[config.mk]
export PLATFORM = asap7
export DESIGN_NAME = vga_sync_gen_flat
export DESIGN_NICKNAME = d
export VERILOG_FILES = /design/src/rtl/vga_sync_gen_if.sv /design/src/rtl/vga_sync_gen.sv /design/src/flat_wrapper.sv
export SDC_FILE = /design/constraint.sdc
export NUM_CORES = 1
export LEC_CHECK = 0
export BUFFER_PORTS_ARGS = -buffer_cell BUFx4_ASAP7_75t_R
export CORE_UTILIZATION = 52
export CORNER = BC
export DETAILED_ROUTE_END_ITERATION = 7
export GPL_TIMING_DRIVEN = 0
export PLACE_DENSITY = 0.9
export SYNTH_ARGS = -nofsm -noshare
export SYNTH_HDL_FRONTEND = slang
export SYNTH_SLANG_ARGS = --single-unit
[constraint.sdc]
# times in ps, capacitances in fF
create_clock -name clk -period 338 [get_ports clk]
set_input_delay 84.5 -clock clk [delete_from_list [all_inputs] [get_ports clk]]
set_output_delay 84.5 -clock clk [all_outputs]
set_load 3 [all_outputs]
[src/rtl/vga_sync_gen_if.sv]
// Pin-level bundle between the h/v counter, the sync decoder and the DAC.
// The counter side drives positions and colour; the decoder drives sync, strobes and gated colour.
interface vga_sync_gen_if #(
  parameter int H_WIDTH = 10,
  parameter int V_WIDTH = 10,
  parameter int RGB_W   = 12,
  parameter int FRAME_W = 8
);
  logic [H_WIDTH-1:0] h_count;
  logic [V_WIDTH-1:0] v_count;
  logic [RGB_W-1:0]   rgb_in;

  logic               hsync;
  logic               vsync;
  logic               video_on;
  logic [H_WIDTH-1:0] pixel_x;
  logic [V_WIDTH-1:0] pixel_y;
  logic [RGB_W-1:0]   rgb_out;
  logic               line_start;
  logic               frame_start;
  logic [FRAME_W-1:0] frame_cnt;

  modport master (
    output h_count, v_count, rgb_in,
    input  hsync, vsync, video_on, pixel_x, pixel_y, rgb_out,
           line_start, frame_start, frame_cnt
  );

  modport slave (
    input  h_count, v_count, rgb_in,
    output hsync, vsync, video_on, pixel_x, pixel_y, rgb_out,
           line_start, frame_start, frame_cnt
  );
endinterface

[src/rtl/vga_sync_gen.sv]
// Decodes raw VGA h/v counts into sync, blanking, coordinates and strobes, delayed
// PIPE_DEPTH cycles to line up with the pixel source, and gates colour to black in blanking.
module vga_sync_gen #(
  parameter int H_WIDTH    = 10,
  parameter int V_WIDTH    = 10,
  parameter int H_ACTIVE   = 640,
  parameter int H_FP       = 16,
  parameter int H_SYNC     = 96,
  parameter int H_BP       = 47,
  parameter int V_ACTIVE   = 480,
  parameter int V_FP       = 10,
  parameter int V_SYNC     = 2,
  parameter int V_BP       = 32,
  parameter bit SYNC_POL   = 1'b0,
  parameter int PIPE_DEPTH = 2,
  parameter int RGB_W      = 12,
  parameter int FRAME_W    = 8
) (
  input  logic           clk,
  input  logic           rst,
  vga_sync_gen_if.slave  bus
);

  // Last legal count on each axis (799 / 524 for standard 640x480).
  localparam int H_TOTAL = H_ACTIVE + H_FP + H_SYNC + H_BP;
  localparam int V_TOTAL = V_ACTIVE + V_FP + V_SYNC + V_BP;

  localparam logic [H_WIDTH-1:0] H_ACT_END  = H_WIDTH'(H_ACTIVE);
  localparam logic [H_WIDTH-1:0] H_SYNC_BEG = H_WIDTH'(H_ACTIVE + H_FP);
  localparam logic [H_WIDTH-1:0] H_SYNC_END = H_WIDTH'(H_ACTIVE + H_FP + H_SYNC);
  localparam logic [H_WIDTH-1:0] H_LAST     = H_WIDTH'(H_TOTAL);
  localparam logic [V_WIDTH-1:0] V_ACT_END  = V_WIDTH'(V_ACTIVE);
  localparam logic [V_WIDTH-1:0] V_SYNC_BEG = V_WIDTH'(V_ACTIVE + V_FP);
  localparam logic [V_WIDTH-1:0] V_SYNC_END = V_WIDTH'(V_ACTIVE + V_FP + V_SYNC);
  localparam logic [V_WIDTH-1:0] V_LAST     = V_WIDTH'(V_TOTAL);

  localparam logic SYNC_ON  = SYNC_POL;
  localparam logic SYNC_OFF = ~SYNC_POL;

  generate
    if (PIPE_DEPTH < 1 || PIPE_DEPTH > 8) begin : g_bad_depth
      $error("vga_sync_gen: PIPE_DEPTH must be in 1..8");
    end
    if (H_TOTAL >= (1 << H_WIDTH) || V_TOTAL >= (1 << V_WIDTH)) begin : g_bad_width
      $error("vga_sync_gen: timing boundaries do not fit the count widths");
    end
  endgenerate

  typedef struct packed {
    logic               hsync;
    logic               vsync;
    logic               video_on;
    logic               line_start;
    logic               frame_start;
    logic [H_WIDTH-1:0] pixel_x;
    logic [V_WIDTH-1:0] pixel_y;
  } stage_t;

  function automatic stage_t idle_stage();
    stage_t s;
    s             = '0;
    s.hsync       = SYNC_OFF;
    s.vsync       = SYNC_OFF;
    return s;
  endfunction

  // ---------------------------------------------------------------------------
  // Stage 0: combinational decode of the raw counts
  // ---------------------------------------------------------------------------
  logic   in_range;
  logic   h_act;
  logic   v_act;
  logic   h_in_sync;
  logic   v_in_sync;
  stage_t dec;

  // Out-of-range positions on either axis collapse to plain blanking.
  assign in_range  = (bus.h_count <= H_LAST) && (bus.v_count <= V_LAST);
  assign h_act     = bus.h_count < H_ACT_END;
  assign v_act     = bus.v_count < V_ACT_END;
  assign h_in_sync = (bus.h_count >= H_SYNC_BEG) && (bus.h_count < H_SYNC_END);
  assign v_in_sync = (bus.v_count >= V_SYNC_BEG) && (bus.v_count < V_SYNC_END);

  always_comb begin
    // NOTE: every field gets a value on every path so no latch is inferred.
    dec             = idle_stage();
    dec.video_on    = in_range && h_act && v_act;
    dec.hsync       = (in_range && h_in_sync) ? SYNC_ON : SYNC_OFF;
    dec.vsync       = (in_range && v_in_sync) ? SYNC_ON : SYNC_OFF;
    dec.line_start  = in_range && (bus.h_count == '0);
    dec.frame_start = in_range && (bus.h_count == '0) && (bus.v_count == '0);
    dec.pixel_x     = dec.video_on ? bus.h_count : '0;
    dec.pixel_y     = dec.video_on ? bus.v_count : '0;
  end

  // ---------------------------------------------------------------------------
  // Stages 1..PIPE_DEPTH: plain delay line
  // ---------------------------------------------------------------------------
  stage_t pipe [PIPE_DEPTH];

  always_ff @(posedge clk or posedge rst) begin
    if (rst) begin
      // NOTE: this is a short control pipeline, not a memory, so every stage is
      // reset to idle levels; that is what keeps outputs quiet while it refills.
      for (int i = 0; i < PIPE_DEPTH; i++) begin
        pipe[i] <= idle_stage();
      end
    end else begin
      // NOTE: non-blocking assignments make each stage take its neighbour's old value.
      pipe[0] <= dec;
      for (int i = 1; i < PIPE_DEPTH; i++) begin
        pipe[i] <= pipe[i-1];
      end
    end
  end

  // Values being loaded into the final stage on this edge.
  logic final_vo;
  logic final_fs;

  generate
    if (PIPE_DEPTH == 1) begin : g_final_from_decode
      assign final_vo = dec.video_on;
      assign final_fs = dec.frame_start;
    end else begin : g_final_from_pipe
      assign final_vo = pipe[PIPE_DEPTH-2].video_on;
      assign final_fs = pipe[PIPE_DEPTH-2].frame_start;
    end
  endgenerate

  // ---------------------------------------------------------------------------
  // Final-stage colour gate and frame counter
  // ---------------------------------------------------------------------------
  logic [RGB_W-1:0]   rgb_q;
  logic [FRAME_W-1:0] frame_cnt_q;

  // rgb_in already trails its counts by PIPE_DEPTH-1, so it meets final_vo here.
  always_ff @(posedge clk or posedge rst) begin
    if (rst) begin
      rgb_q <= '0;
    end else begin
      rgb_q <= bus.rgb_in & {RGB_W{final_vo}};
    end
  end

  // Updates on the same edge that frame_start reaches the output.
  always_ff @(posedge clk or posedge rst) begin
    if (rst) begin
      frame_cnt_q <= '0;
    end else if (final_fs) begin
      frame_cnt_q <= frame_cnt_q + FRAME_W'(1);
    end
  end

  // ---------------------------------------------------------------------------
  // Outputs
  // ---------------------------------------------------------------------------
  assign bus.hsync       = pipe[PIPE_DEPTH-1].hsync;
  assign bus.vsync       = pipe[PIPE_DEPTH-1].vsync;
  assign bus.video_on    = pipe[PIPE_DEPTH-1].video_on;
  assign bus.line_start  = pipe[PIPE_DEPTH-1].line_start;
  assign bus.frame_start = pipe[PIPE_DEPTH-1].frame_start;
  assign bus.pixel_x     = pipe[PIPE_DEPTH-1].pixel_x;
  assign bus.pixel_y     = pipe[PIPE_DEPTH-1].pixel_y;
  assign bus.rgb_out     = rgb_q;
  assign bus.frame_cnt   = frame_cnt_q;

endmodule
[src/flat_wrapper.sv]
// flat-port wrapper written by rule: the top's interface ports become plain ports
module vga_sync_gen_flat 
#(
  parameter int H_WIDTH    = 10,
  parameter int V_WIDTH    = 10,
  parameter int H_ACTIVE   = 640,
  parameter int H_FP       = 16,
  parameter int H_SYNC     = 96,
  parameter int H_BP       = 47,
  parameter int V_ACTIVE   = 480,
  parameter int V_FP       = 10,
  parameter int V_SYNC     = 2,
  parameter int V_BP       = 32,
  parameter bit SYNC_POL   = 1'b0,
  parameter int PIPE_DEPTH = 2,
  parameter int RGB_W      = 12,
  parameter int FRAME_W    = 8
)
  (clk, rst, bus_h_count, bus_v_count, bus_rgb_in, bus_hsync, bus_vsync, bus_video_on, bus_pixel_x, bus_pixel_y, bus_rgb_out, bus_line_start, bus_frame_start, bus_frame_cnt);
  vga_sync_gen_if #(.H_WIDTH(H_WIDTH), .V_WIDTH(V_WIDTH), .RGB_W(RGB_W), .FRAME_W(FRAME_W)) bus_i ();
  input  logic clk;
  input  logic rst;
  input wire logic [$bits(bus_i.h_count)-1:0] bus_h_count;
  input wire logic [$bits(bus_i.v_count)-1:0] bus_v_count;
  input wire logic [$bits(bus_i.rgb_in)-1:0] bus_rgb_in;
  output wire logic [$bits(bus_i.hsync)-1:0] bus_hsync;
  output wire logic [$bits(bus_i.vsync)-1:0] bus_vsync;
  output wire logic [$bits(bus_i.video_on)-1:0] bus_video_on;
  output wire logic [$bits(bus_i.pixel_x)-1:0] bus_pixel_x;
  output wire logic [$bits(bus_i.pixel_y)-1:0] bus_pixel_y;
  output wire logic [$bits(bus_i.rgb_out)-1:0] bus_rgb_out;
  output wire logic [$bits(bus_i.line_start)-1:0] bus_line_start;
  output wire logic [$bits(bus_i.frame_start)-1:0] bus_frame_start;
  output wire logic [$bits(bus_i.frame_cnt)-1:0] bus_frame_cnt;
  assign bus_i.h_count = bus_h_count;
  assign bus_i.v_count = bus_v_count;
  assign bus_i.rgb_in = bus_rgb_in;
  assign bus_hsync = bus_i.hsync;
  assign bus_vsync = bus_i.vsync;
  assign bus_video_on = bus_i.video_on;
  assign bus_pixel_x = bus_i.pixel_x;
  assign bus_pixel_y = bus_i.pixel_y;
  assign bus_rgb_out = bus_i.rgb_out;
  assign bus_line_start = bus_i.line_start;
  assign bus_frame_start = bus_i.frame_start;
  assign bus_frame_cnt = bus_i.frame_cnt;
  vga_sync_gen #(.H_WIDTH(H_WIDTH), .V_WIDTH(V_WIDTH), .H_ACTIVE(H_ACTIVE), .H_FP(H_FP), .H_SYNC(H_SYNC), .H_BP(H_BP), .V_ACTIVE(V_ACTIVE), .V_FP(V_FP), .V_SYNC(V_SYNC), .V_BP(V_BP), .SYNC_POL(SYNC_POL), .PIPE_DEPTH(PIPE_DEPTH), .RGB_W(RGB_W), .FRAME_W(FRAME_W)) u_core (.clk(clk), .rst(rst), .bus(bus_i));
endmodule
==> results of run 1 <==
## cell type report
cell class / instances / area (um^2) / share of cell area (%)
Clock inverter: 6 / 0.539 / 1.04
Sequential cell: 68 / 25.8 / 49.7
Buffer: 23 / 1.68 / 3.23
Inverter: 71 / 3.12 / 6.01
Tap cell: 62 / 1.81 / 3.48
Clock buffer: 10 / 0.889 / 1.71
Multi-Input combinational cell: 67 / 6.88 / 13.3
Timing Repair Buffer: 78 / 8.18 / 15.8
Tie cell: 69 / 3.02 / 5.82
## layer usage
metal  up-vias  track usage (%)
M1         880                -
M7           -                0
M6           0                0
M2        1071             12.5
M3         120             13.8
M5           2             4.13
M4          49             3.12
## flip-flops by register name (all words and copies together) (netlist names)
| signal | count |
|---|---|
| u_core.bus.pixel_y | 9 |
| u_core.final_fs | 1 |
| u_core.bus.frame_start | 1 |
| u_core.bus.rgb_out | 12 |
| u_core.bus.video_on | 1 |
| u_core.bus.vsync | 1 |
| u_core.pipe | 22 |
| u_core.bus.frame_cnt | 8 |
| u_core.final_vo | 1 |
| u_core.bus.pixel_x | 10 |
| u_core.bus.hsync | 1 |
| u_core.bus.line_start | 1 |
## through the flow
step | total power [uW] | cells | instance area [um^2] | hold WS (ps)
3_3_place_gp | 291 | 437 | 50.1 | 30.9
3_5_place_dp | 293 | 438 | 50.5 | 31.1
5_1_grt | 489 | 454 | 51.9 | 28.0
6_report | 471 | 454 | 51.9 | 27.0
2_1_floorplan | 259 | 298 | 40.5 | 30.8
4_1_cts | 474 | 454 | 51.9 | 27.6
## power groups by stage
stage / clock (uW) / combinational (uW) / sequential, uW
2_1_floorplan: 0 / 42.6 / 217
3_3_place_gp: 0 / 74.0 / 217
3_5_place_dp: 0 / 76.6 / 217
4_1_cts: 188 / 76.6 / 210
5_1_grt: 198 / 80.7 / 211
6_report: 185 / 76.6 / 210
## cell usage in the layout (no fill, tap or decap), types with 2 or more instances in the layout
cell | netlist | final
NOR3x1 | 2 | 2
NAND2x1 | 2 | 2
INVx5 | 0 | 3
BUFx2 | 23 | 32
AND3x1 | 2 | 2
BUFx4 | 0 | 77
OR2x2 | 2 | 2
INVx3 | 0 | 2
INVx1 | 71 | 70
XNOR2x1 | 2 | 2
OR5x1 | 4 | 4
AND2x2 | 33 | 33
OR3x1 | 4 | 4
DFFASRHQNx1 | 68 | 68
XNOR2x2 | 3 | 3
OR4x1 | 5 | 5
TIEHIx1 | 1 | 68
## path summary, 6_finish.rpt
kind | to | slack [ps] | start
min in group asynchronous | u_core.bus.rgb_out[4] | 56 | rst
min reg2reg | u_core.bus.pixel_y[3] | 27 | u_core.pipe[28]
min | u_core.bus.pixel_y[3] | 27 | u_core.pipe[28]
max in group asynchronous | u_core.pipe[49] | 194 | rst
max | bus_frame_cnt[3] | 111 | u_core.bus.frame_cnt[3]
max reg2reg | u_core.bus.frame_cnt[7] | 181 | u_core.final_fs
## kinds of logic (layout without fill, tap and decap cells)
family,Yosys count,after routing
compound gates,5,5
other cells,2,69
xor+xnor,6,6
simple gates,56,56
buf+inv,94,188
flops,68,68
==> impl.org, run 1 <==
** Outcome
- Outcome :: complete, no violations

** Layout
- Layout cell share with drive strength beyond 1 :: 40.8%
- From synthesis to final layout, the design area changed by 38.3%.
- The repair_antennas step left the layout with diodes totalling 0.
- The final layout contains 421 nets.
- Core Util, Final :: 73.6%
- Fillers :: 366

** STA
- Summed over all failing endpoints, the final setup total negative slack is 0 ps.
- Post-route clock skew :: 4.21 ps
- Headroom to the max-slew limit :: 76.5%
- Setup repair after global routing missed its margin :: false
- Of the available clock period, the critical path in the final layout requires 67.3%.
- At the pin with the least slew margin, the transition time is 75.1 ps.
- Setup slack closes at 111 ps.
- Based on the critical path, the design can be clocked at up to 4.40 GHz.
- Count of final hold-check violations :: 0
- The worst path in the final design needs a cycle of 227 ps, including I/O delays and setup.
- Total setup violations reported at the end of the flow :: 0
- The count of final max-slew check failures came to 0.

** Logic synthesis
- Distinct cell type count of the synthesized netlist :: 23
- Netlist Area Pre-Place :: 37.5 um^2
- Count of mapped cells out of synthesis :: 231
- Most numerous cell types in the synthesized netlist :: INVx1, DFFASRHQNx1, AND2x2
- A synthesized cell averages 0.162 um^2.
- The most used flip-flop cell after synthesis is DFFASRHQNx1.
- Synthesis inferred 68 register bits.
- Summing the areas of all and, or, nand and nor instances in the mapped netlist gives 14.0% of the synthesized area.
- Largest family of logic cells by synthesized area :: simple AND/OR/NAND/NOR gates
- Summing the areas of all compound-gate instances in the mapped netlist gives 1.71% of the synthesized area.
- Largest area contributor in the netlist :: DFFASRHQNx1
- Top-count cell post-synth :: INVx1
- Summing the areas of all fa, ha and maj instances in the mapped netlist gives 0% of the synthesized area.
- After synthesis, flip-flops and latches occupy 68.7% of the total area.
- Area share of the leading cell type in the synthesized netlist :: 68.7%
- Synthesis warning total :: 1
- After synthesis, the cell types taking the most area are DFFASRHQNx1, INVx1, AND2x2, BUFx2, OR4x1.
- After Yosys synthesis, XOR and XNOR cells account for 2.64% of the synthesized area.
- In the synthesized netlist the async set-or-reset flop fraction comes to 100%.

** Floorplanning
- Std-Cell Rows :: 31
- The die is 10.5 um wide.
- Core outline area :: 70.5 um^2
- Effective utilization at floorplan :: 53.2%
- Floorplan die area :: 110 um^2
- Number of placed I/O pins :: 79
- Measured along the y axis, the die boundary spans 10.5 um.

** Placed design
- After legalization and detailed placement, the total HPWL measured 443 um.
- Port buffering added 77 buffers.
- At the end of routability-driven placement, the weighted congestion stood at 0.560.
- Pre-CTS WS :: 134 ps

** Detailed routing
- Count of antenna-violating nets left after detailed routing :: 0
- Routed wire length :: 536 um
- M4 wire length :: 52 um
- WL M3 :: 278 um
- Across all layers, the routed design uses 2122 vias.
- Number of remaining DRC errors :: 0
- Routed len/inst :: 1.18 um
- M2 WL :: 167 um
- Number of DRC violations after detailed-routing iteration 0 :: 29
- Number of iterations in the first detailed-routing pass :: 2
- Number of vias per cell :: 4.67

** Worst setup path
- STA classifies the critical path startpoint as a flop.
- Req. time, crit path :: 254 ps
- The critical path in this run is classified as flop to output pin.
- CP Max Fanout :: 5
- Largest stage delay on the critical path :: 57 ps
- Number of buffer and inverter stages on the critical path :: 2
- Walking the worst path, the cells encountered are INVx1, BUFx4.
- Dominant delay contributor by cell family on the critical path :: flip-flops
- For the worst flop-to-flop path, the logic depth is 3.
- Capturing element type of the critical path :: output pin
- WP depth :: 2
- Slowest stage cell, crit path :: DFFASRHQNx1
- For the worst setup path, the data arrival time is 143 ps.

** Clock network
- Clock tree synthesis selected as its root buffer the cell BUFx2.
- Counting the buffers created by CTS gives 9.
- Buffer levels on the longest clock path :: 2
- The H-tree generated during clock tree synthesis spans 3 levels.
- Gates resized during post-CTS repair numbered 0.
- In this run, post-CTS hold repair placed 0 buffers.
- Clk Latency, worst-skew pair :: 46 ps
- Clock-pin slew reported for the worst setup and hold paths after clock tree synthesis :: 28 ps
- Counting every sink on the clock net gives 68.
- TritonCTS built the clock tree.
- The number of setup buffers added after CTS is 0.

** GRT
- All-layer global routing usage :: 6.78%
- Entering global routing, the biggest net connects 47 pins.
- Wire length of the first global-routing pass :: 915 um
- Global-route congestion overflow total :: 0
- The via count of the first global-routing pass came to 2100.

** Job
- Count of maximum capacitance violations :: 0

** Hold path
- Along the worst hold path, the cell count comes to 1.
- Hold Path Class :: flop to flop

** Power
- Share of total power consumed by net switching :: 33.4%
- The worst-case IR drop observed on VDD is 0.00238 V.
- Relative contribution of the clock network to total power :: 39.2%
- P per Cell Area :: 9080 nW/um^2
- For this design the total switching power over the nets is 157 uW.
- Per report_power, the combinational group accounts for 16.2% of the total.
- P_int :: 314 uW
- For this design the static power due to leakage is 0.0233 uW.
- Sequential share of power :: 44.6%
Note: power is estimated with default switching activity, not from simulation.
==> inputs of run 2 (changes only) <==
--- a/config.mk
+++ b/config.mk
@@ -5,12 +5,13 @@
 export SDC_FILE = /design/constraint.sdc
 export NUM_CORES = 1
 export LEC_CHECK = 0
+export ABC_AREA = 1
 export BUFFER_PORTS_ARGS = -buffer_cell BUFx4_ASAP7_75t_R
-export CORE_UTILIZATION = 52
+export CORE_UTILIZATION = 48
 export CORNER = BC
 export DETAILED_ROUTE_END_ITERATION = 7
 export GPL_TIMING_DRIVEN = 0
-export PLACE_DENSITY = 0.9
+export PLACE_DENSITY = 0.87
 export SYNTH_ARGS = -nofsm -noshare
 export SYNTH_HDL_FRONTEND = slang
 export SYNTH_SLANG_ARGS = --single-unit
==> constraint.sdc (replaced) <==
# times in ps, capacitances in fF
create_clock -name clk -period 197 [get_ports clk]
set_input_delay 49.25 -clock clk [delete_from_list [all_inputs] [get_ports clk]]
set_output_delay 49.25 -clock clk [all_outputs]
set_load 3 [all_outputs]
==> impl.org, run 2 <==
** Job
- Count of maximum capacitance violations :: 0 (unchanged)

** Clock network
- The insertion delay of the later-clocked pin in the worst-skew pair came to 46 ps (about the same).
- The maximum root-to-sink buffer count was 2 (unchanged).
- In this run the clock root is driven by a BUFx2.
- Clock-pin slew reported for the worst setup and hold paths after clock tree synthesis :: 28 ps (about the same)
- The number of H-tree levels was 3 (unchanged).
- The clock net sink count was 68 (unchanged).
- The number of buffers added for setup after CTS was 0 (unchanged).
- Number of gates resized after cts :: 0 (unchanged)
- Hold_buf cts :: 0 (unchanged)
- Number of CTS-inserted buffers :: 9 (unchanged)
- TritonCTS built the clock tree.

** Detailed routing
- Count of antenna-violating nets left after detailed routing :: 0 (unchanged)
- The initial detailed-routing violation count was 54 (+86%).
- The via count was 2210 (+4.1%).
- The detailed-routing iteration count for the pre-antenna-repair pass was 2 (unchanged).
- Routed wire length :: 544 um (+1.5%)
- The number of vias per cell after detailed routing is 4.63 (-0.87%).
- Number of remaining DRC errors :: 0 (unchanged)
- The wire length the detailed router placed on M2 was 158 um (-5.4%).
- WL M3 :: 273 um (-1.8%)
- The M4 layer wire length in the routed design was 62 um (+19%).
- Routed len/inst :: 1.14 um (-3.4%)

** Power
- Overall power :: 853 uW (+81%)
- The maximum vdd ir drop is 0.00497 V (+110%).
- The power per cell area came to 15400 nW/um^2 (+70%).
- Cell leakage power :: 0.0261 uW (+12%)

** Layout
- The share of final-layout standard cells stronger than drive strength 1 was 40.6% (-0.18 points).
- Number of flip-flops under the largest register name :: 22 (unchanged)
- The fill cell total of the finished layout is 404 (+10%).
- Most common cell after layout, fill and taps aside :: BUFx4
- In the layout the commonest cells are BUFx4, INVx1, DFFASRHQNx1, TIEHIx1, BUFx2.
- Register with the most flip-flops :: u_core.pipe
- Compared with the post-synthesis result, the final layout area differs by 35.6%.
- The net total in the final layout is 440 (+4.5%).
- The antenna diode count is 0 (unchanged).

** STA
- Setup repair after global routing missed its margin :: false
- Headroom to the max-slew limit :: 29.2% (-47 points)
- The worst setup slack after layout is 10.7 ps (-100 ps).
- The maximum clock skew at final layout came to 4.61 ps (+0.404 ps).
- The final hold slack was 16.2 ps (-10.8 ps).
- Count of final max-slew check failures :: 0 (unchanged)
- Post-route clock period utilization :: 94.6%
- Total setup violations reported at the end of the flow :: 0 (unchanged)
- The setup TNS is 0 ps (unchanged).
- Post-route minimum period :: 186 ps
- Count of final hold-check violations :: 0 (unchanged)
- Slew of the pin with the lowest slew margin :: 226 ps (+151 ps)
- Maximum clock rate :: 5.37 GHz

** Logic synthesis
- Netlist Area Pre-Place :: 40.8 um^2 (+8.8%)
- Ranked by total cell area, the synthesized netlist is headed by DFFASRHQNx1, INVx1, AND2x4, BUFx2, AND2x2.
- The post-synthesis xor/xnor area fraction is 1.96% (-0.68 points).
- Synthesis warning total :: 1 (unchanged)
- Adder-cell share of the synthesized area :: 0% (unchanged)
- Area share of the leading cell type in the synthesized netlist :: 63.1% (-5.5 points)
- Commonest register cell after synthesis :: DFFASRHQNx1
- In the synthesized netlist, the cells that appear most often are INVx1, DFFASRHQNx1, BUFx2.
- The post-synthesis average cell area was 0.163 um^2 (+0.11%).
- INVx1 is the most common cell in the netlist.
- Fraction of the mapped netlist area in compound gates :: 2.04% (+0.33 points)
- After synthesis, the largest family of logic cells by area is simple AND/OR/NAND/NOR gates.
- The async set-or-reset flop fraction in the synthesized netlist came to 100% (unchanged).
- Largest area contributor in the netlist :: DFFASRHQNx1
- Distinct cell type count of the synthesized netlist :: 26 (+13%)
- The synthesized-area fraction occupied by and/or/nand/nor cells came to 19.9% (+5.9 points).
- Count of mapped cells out of synthesis :: 251 (+8.7%)
- The register area share after synthesis came to 63.1% (-5.5 points).
- The register bit total from synthesis was 68 (unchanged).

** Floorplanning
- Die X :: 11.2 um (+6.9%)
- The starting density of the core came to 49.9% (-3.3 points).
- Number of placed I/O pins :: 79 (unchanged)
- Core outline area :: 81.8 um^2 (+16%)
- The placement row count came to 33 (+6.5%).
- Height of the chip :: 11.2 um (+6.9%)
- Floorplan die area :: 126 um^2 (+14%)

** GRT
- Global-route congestion overflow total :: 0 (unchanged)
- Wire length of the first global-routing pass :: 944 um (+3.2%)
- The total global-route track usage came to 5.96% (-0.82 points).
- Largest net degree at the start of global routing :: 69 (+47%)
- Number of global-route vias before repair :: 2236 (+6.5%)

** Outcome
- The run finished with clean final reports.

** Hold path
- The worst hold path belongs to the class input pin to flop.

** Placed design
- The count of buffers from port buffering is 77 (unchanged).
- Final weighted congestion in routability-driven placement :: 0.495 (-12%)
- The estimated wirelength of the detail-placed design is 457 um (+3.2%).
- The worst setup timing slack at the placement stage was 14.7 ps (-120 ps).

** Worst setup path
- Capturing element type of the critical path :: output pin
- The arrival time of data at the critical path endpoint was 137 ps (-6 ps).
- Req. time, crit path :: 148 ps (-106 ps)
- CP Max Fanout :: 3 (-2)
- Critical path startpoint category :: flop
- Critical Setup Path Class :: flop to output pin
==> run 2: changes by cell type after synthesis, moves of 3 or more <==
cell     delta
NAND2x1     +5
OR5x1       -4
OR3x1       -4
XNOR2x2     -3
AND2x2     -18
AND2x4     +19
NAND3x1     +4
OR4x1       -4
INVx2       +3
NOR2x1     +11
XOR2x2      +4
==> run 2: power breakdown <==
| part | switching (uW) | internal [uW] | leakage [uW] |
|---|---|---|---|
| sequential | 5.78 | 352 | 0.00720 |
| combinational | 73.8 | 73.2 | 0.0177 |
| clock | 199 | 149 | 0.00122 |
| total | 278 | 575 | 0.0261 |
==> run 2: metrics by stage <==
step / std cells / area [um^2] / utilization, %
6_report: 477 / 55.4 / 67.7
3_3_place_gp: 461 / 53.6 / 65.5
5_1_grt: 477 / 55.4 / 67.7
3_5_place_dp: 461 / 53.6 / 65.5
4_1_cts: 477 / 55.4 / 67.7
2_1_floorplan: 318 / 43.8 / -
==> run 2: layout make-up <==
cell class | instances | area (um^2) | area share [%]
sequential | 68 | 25.8 | 46.6
multi-input combinational | 82 | 9.77 | 17.6
timing repair buffer | 77 | 7.86 | 14.2
inverter | 76 | 3.38 | 6.11
tie | 69 | 3.02 | 5.45
tap | 66 | 1.92 | 3.48
buffer | 23 | 1.82 | 3.29
clock buffer | 11 | 1.12 | 2.03
clock inverter | 5 | 0.685 | 1.24
==> run 2: logic make-up after synthesis <==
logic type,after synthesis
flip-flops,68
AO/OA/AOI/OAI,8
buffers and inverters,99
XOR/XNOR,5
AND/OR/NAND/NOR,69
other,2
==> run 2: per-layer routing <==
layer | vias up | track usage [%] | share of wire [%]
M7 | - | 0 | 0
M6 | 0 | 0 | 0
M5 | 0 | 4.12 | 9.2
M4 | 52 | 2.94 | 11
M3 | 107 | 11.9 | 50
M2 | 1135 | 10.6 | 29
M1 | 916 | - | -
==> run 2: worst max-delay path, cell delays in order, from the launching register on <==
cell         delay (ps)
DFFASRHQNx1          49
INVx1                18
BUFx4                24
==> run 2: worst paths after layout <==
check	from	to	slack [ps]	cells past startpoint
min in group asynchronous	rst	u_core.bus.rgb_out[3]	47	2
worst min-delay path	bus_v_count[4]	u_core.pipe[29]	16	2
worst max register to register	u_core.bus.frame_cnt[0]	u_core.bus.frame_cnt[6]	43	4
max in group asynchronous	rst	u_core.bus.hsync	54	2
worst max-delay path	u_core.bus.frame_cnt[5]	bus_frame_cnt[5]	11	2
worst min register to register	u_core.pipe[26]	u_core.bus.pixel_y[1]	28	1
==> inputs of run 3 (changes only) <==
--- a/config.mk
+++ b/config.mk
@@ -7,11 +7,11 @@
 export LEC_CHECK = 0
 export ABC_AREA = 1
 export BUFFER_PORTS_ARGS = -buffer_cell BUFx4_ASAP7_75t_R
-export CORE_UTILIZATION = 48
+export CORE_UTILIZATION = 52
 export CORNER = BC
 export DETAILED_ROUTE_END_ITERATION = 7
 export GPL_TIMING_DRIVEN = 0
-export PLACE_DENSITY = 0.87
+export PLACE_DENSITY = 0.89
 export SYNTH_ARGS = -nofsm -noshare
 export SYNTH_HDL_FRONTEND = slang
 export SYNTH_SLANG_ARGS = --single-unit
==> constraint.sdc (replaced) <==
# times in ps, capacitances in fF
create_clock -name clk -period 238 [get_ports clk]
set_input_delay 59.5 -clock clk [delete_from_list [all_inputs] [get_ports clk]]
set_output_delay 59.5 -clock clk [all_outputs]
set_load 3 [all_outputs]
==> impl.org, run 3 (synthesis results as in run 2) <==
** Outcome
- Outcome :: complete, no violations

** Clock network
- Clock tree from TritonCTS :: done
- The number of H-tree levels is 3 (unchanged).
- Clk Latency, worst-skew pair :: 46 ps (about the same)
- Number of setup buffers added after CTS :: 0 (unchanged)
- The post-cts repair resize count came to 0 (unchanged).
- CTS Root Buffer Type :: BUFx2
- The maximum root-to-sink buffer count was 2 (unchanged).
- Number of CTS-inserted buffers :: 9 (unchanged)
- The clock edge transition at the registers on the reported setup and hold paths came to 26 ps (-2 ps).
- The clock net sink count is 68 (unchanged).
- Hold_buf cts :: 0 (unchanged)

** Detailed routing
- Number of DRC violations after detailed-routing iteration 0 :: 67 (+24%)
- Number of iterations in the first detailed-routing pass :: 2 (unchanged)
- Number of vias per cell :: 4.66 (+0.68%)
- Number of remaining DRC errors :: 0 (unchanged)
- Routed wire length :: 547 um (+0.55%)
- Routed len/inst :: 1.15 um (+1.2%)
- The post-route antenna net violation count was 0 (unchanged).
- Via Count :: 2211 (+0.045%)

** Power
- The total leakage power is 0.0256 uW (-1.8%).
- The power per cell area came to 11700 nW/um^2 (-24%).
- Worst IR drop on VDD :: 0.00321 V (-35%)

** Placed design
- The estimated wirelength of the detail-placed design was 459 um (+0.57%).
- The count of buffers from port buffering was 77 (unchanged).
- The instance count after placement with tap cells included is 459 (-0.43%).
- Final weighted congestion in routability-driven placement :: 0.552 (+11%)

** STA
- Post-route clock skew :: 4.15 ps (-0.463 ps)
- The relative max-transition margin came to 30.7% (+1.5 points).
- The final critical path takes up 83.1% of the cycle.
- The setup TNS came to 0 ps (unchanged).
- Setup repair after global routing left no endpoint under its margin.
- Count of final hold-check violations :: 0 (unchanged)
- Post-route minimum period :: 198 ps
- Maximum clock rate :: 5.05 GHz
- The transition time of the tightest slew-check pin is 222 ps (-4.74 ps).
- The count of final max-slew check failures is 0 (unchanged).
- Total setup violations reported at the end of the flow :: 0 (unchanged)

** Floorplanning
- The placement row count is 32 (-3.0%).
- Effective utilization at floorplan :: 53.7% (+3.8 points)
- Floorplan die area :: 118 um^2 (-6.3%)
- The total core area came to 76.0 um^2 (-7.0%).
- The number of I/O pins was 79 (unchanged).
- The y dimension of the die was 10.9 um (-3.2%).
- The die width is 10.9 um (-3.2%).

** GRT
- The maximum number of pins on one net before global-route repair came to 69 (unchanged).
- Global-route congestion overflow total :: 0 (unchanged)
- The total global-route track usage is 6.11% (+0.15 points).
- The wire length of the first global-routing pass was 923 um (-2.2%).
- The via count of the first global-routing pass came to 2180 (-2.5%).

** Worst setup path
- The worst register-to-register path begins at u_core.bus.frame_cnt[0].
- The critical path starts at u_core.bus.frame_cnt[6].
- The worst setup path is launched from a flop.
- Data arrival time of the critical path :: 138 ps (about the same)
- The data required time of the worst path is 179 ps (+31 ps).
- The number of cells on the worst reg-to-reg path came to 6 (+2).
- Reg-to-reg setup timing slack :: 86 ps (+43 ps)
- Worst r2r dst :: u_core.bus.frame_cnt[7]
- Capturing element type of the critical path :: output pin
- CP Max Fanout :: 3 (unchanged)
- The critical path is of the flop to output pin type.

** Layout
- The flip-flop count of the largest register after layout is 22 (unchanged).
- Final std cells w/o fill :: 474 (-0.63%)
- The fill cell total of the finished layout came to 352 (-13%).
- The net total in the final layout was 440 (unchanged).
- Register with the most flip-flops :: u_core.pipe
- From synthesis to final layout, the design area changed by 33.9%.
- Number of inserted diodes :: 0 (unchanged)
- In the layout the commonest cells are BUFx4, INVx1, DFFASRHQNx1, TIEHIx1, BUFx2.
- Most common cell after layout, fill and taps aside :: BUFx4
- Layout cell share with drive strength beyond 1 :: 40.5% (-0.14 points)

** Hold path
- In this run the most critical hold path is launched from u_core.pipe[26].
- The path class of the tightest hold or removal check is flop to flop.
- The path with the worst hold slack has its endpoint at u_core.bus.pixel_y[1].
- Worst hold stages :: 1 (-1)

** Job
- Count of maximum capacitance violations :: 0 (unchanged)
-- run 3: changes by cell type in the layout (fill, tap and decap cells not counted), sizes merged --
cell	previous run	this run
BUF	111	109
INV	80	82
CKINVDC	1	0
-- run 3: final cells by class --
cell class                 instances  area, um^2  area share (%)
tie                               69        3.02            5.52
tap                               64        1.87            3.42
clock inverter                     6       0.496           0.907
multi-input combinational         82        9.77            17.9
inverter                          76        3.38            6.19
timing repair buffer              77        7.86            14.4
sequential                        68        25.8            47.2
buffer                            23        1.82            3.34
clock buffer                       9       0.656            1.20
-- run 3: how the worst max path moves through the flow --
stage	endpoint	slack [ps]	cells after the start
2_1_floorplan	u_core.bus.hsync	85	1
3_3_place_gp	u_core.pipe[49]	49	2
6_report	bus_frame_cnt[6]	40	2
4_1_cts	bus_frame_cnt[6]	39	2
3_5_place_dp	u_core.pipe[49]	47	2
5_1_grt	bus_frame_cnt[6]	33	2
-- run 3: per-layer routing --
| metal | wire [um] | global-route usage (%) | vias to the layer above |
|---|---|---|---|
| M6 | 0 | 0 | 0 |
| M7 | 0 | 0 | - |
| M1 | - | - | 915 |
| M3 | 283 | 12.6 | 134 |
| M4 | 57 | 2.77 | 49 |
| M5 | 34 | 3.51 | 0 |
| M2 | 172 | 11.2 | 1113 |
-- run 3: through the flow --
stage | cell area, um^2 | utilization, % | setup WS, ps | hold WS [ps] | total power [uW]
floorplan | 43.8 | - | 85.2 | 30.8 | 378
global placement | 53.5 | 70.3 | 49.3 | 30.9 | 426
detailed placement | 53.5 | 70.3 | 47.4 | 31.1 | 427
CTS | 54.6 | 71.9 | 39.1 | 26.4 | 645
global route | 54.6 | 71.9 | 33.4 | 24.1 | 665
finish | 54.6 | 71.9 | 40.1 | 27.2 | 641
-- run 3: where the power goes --
group	internal, uW	leakage [uW]	switching (uW)
Sequential	291	0.00720	4.79
Clock	66.6	0.000750	157
Combinational	60.6	0.0177	60.9
Total	419	0.0256	223
-- run 3: worst max-delay path: stages, from the launching register on --
cell and delay (ps):
DFFASRHQNx1 50, INVx1 19, BUFx4 24
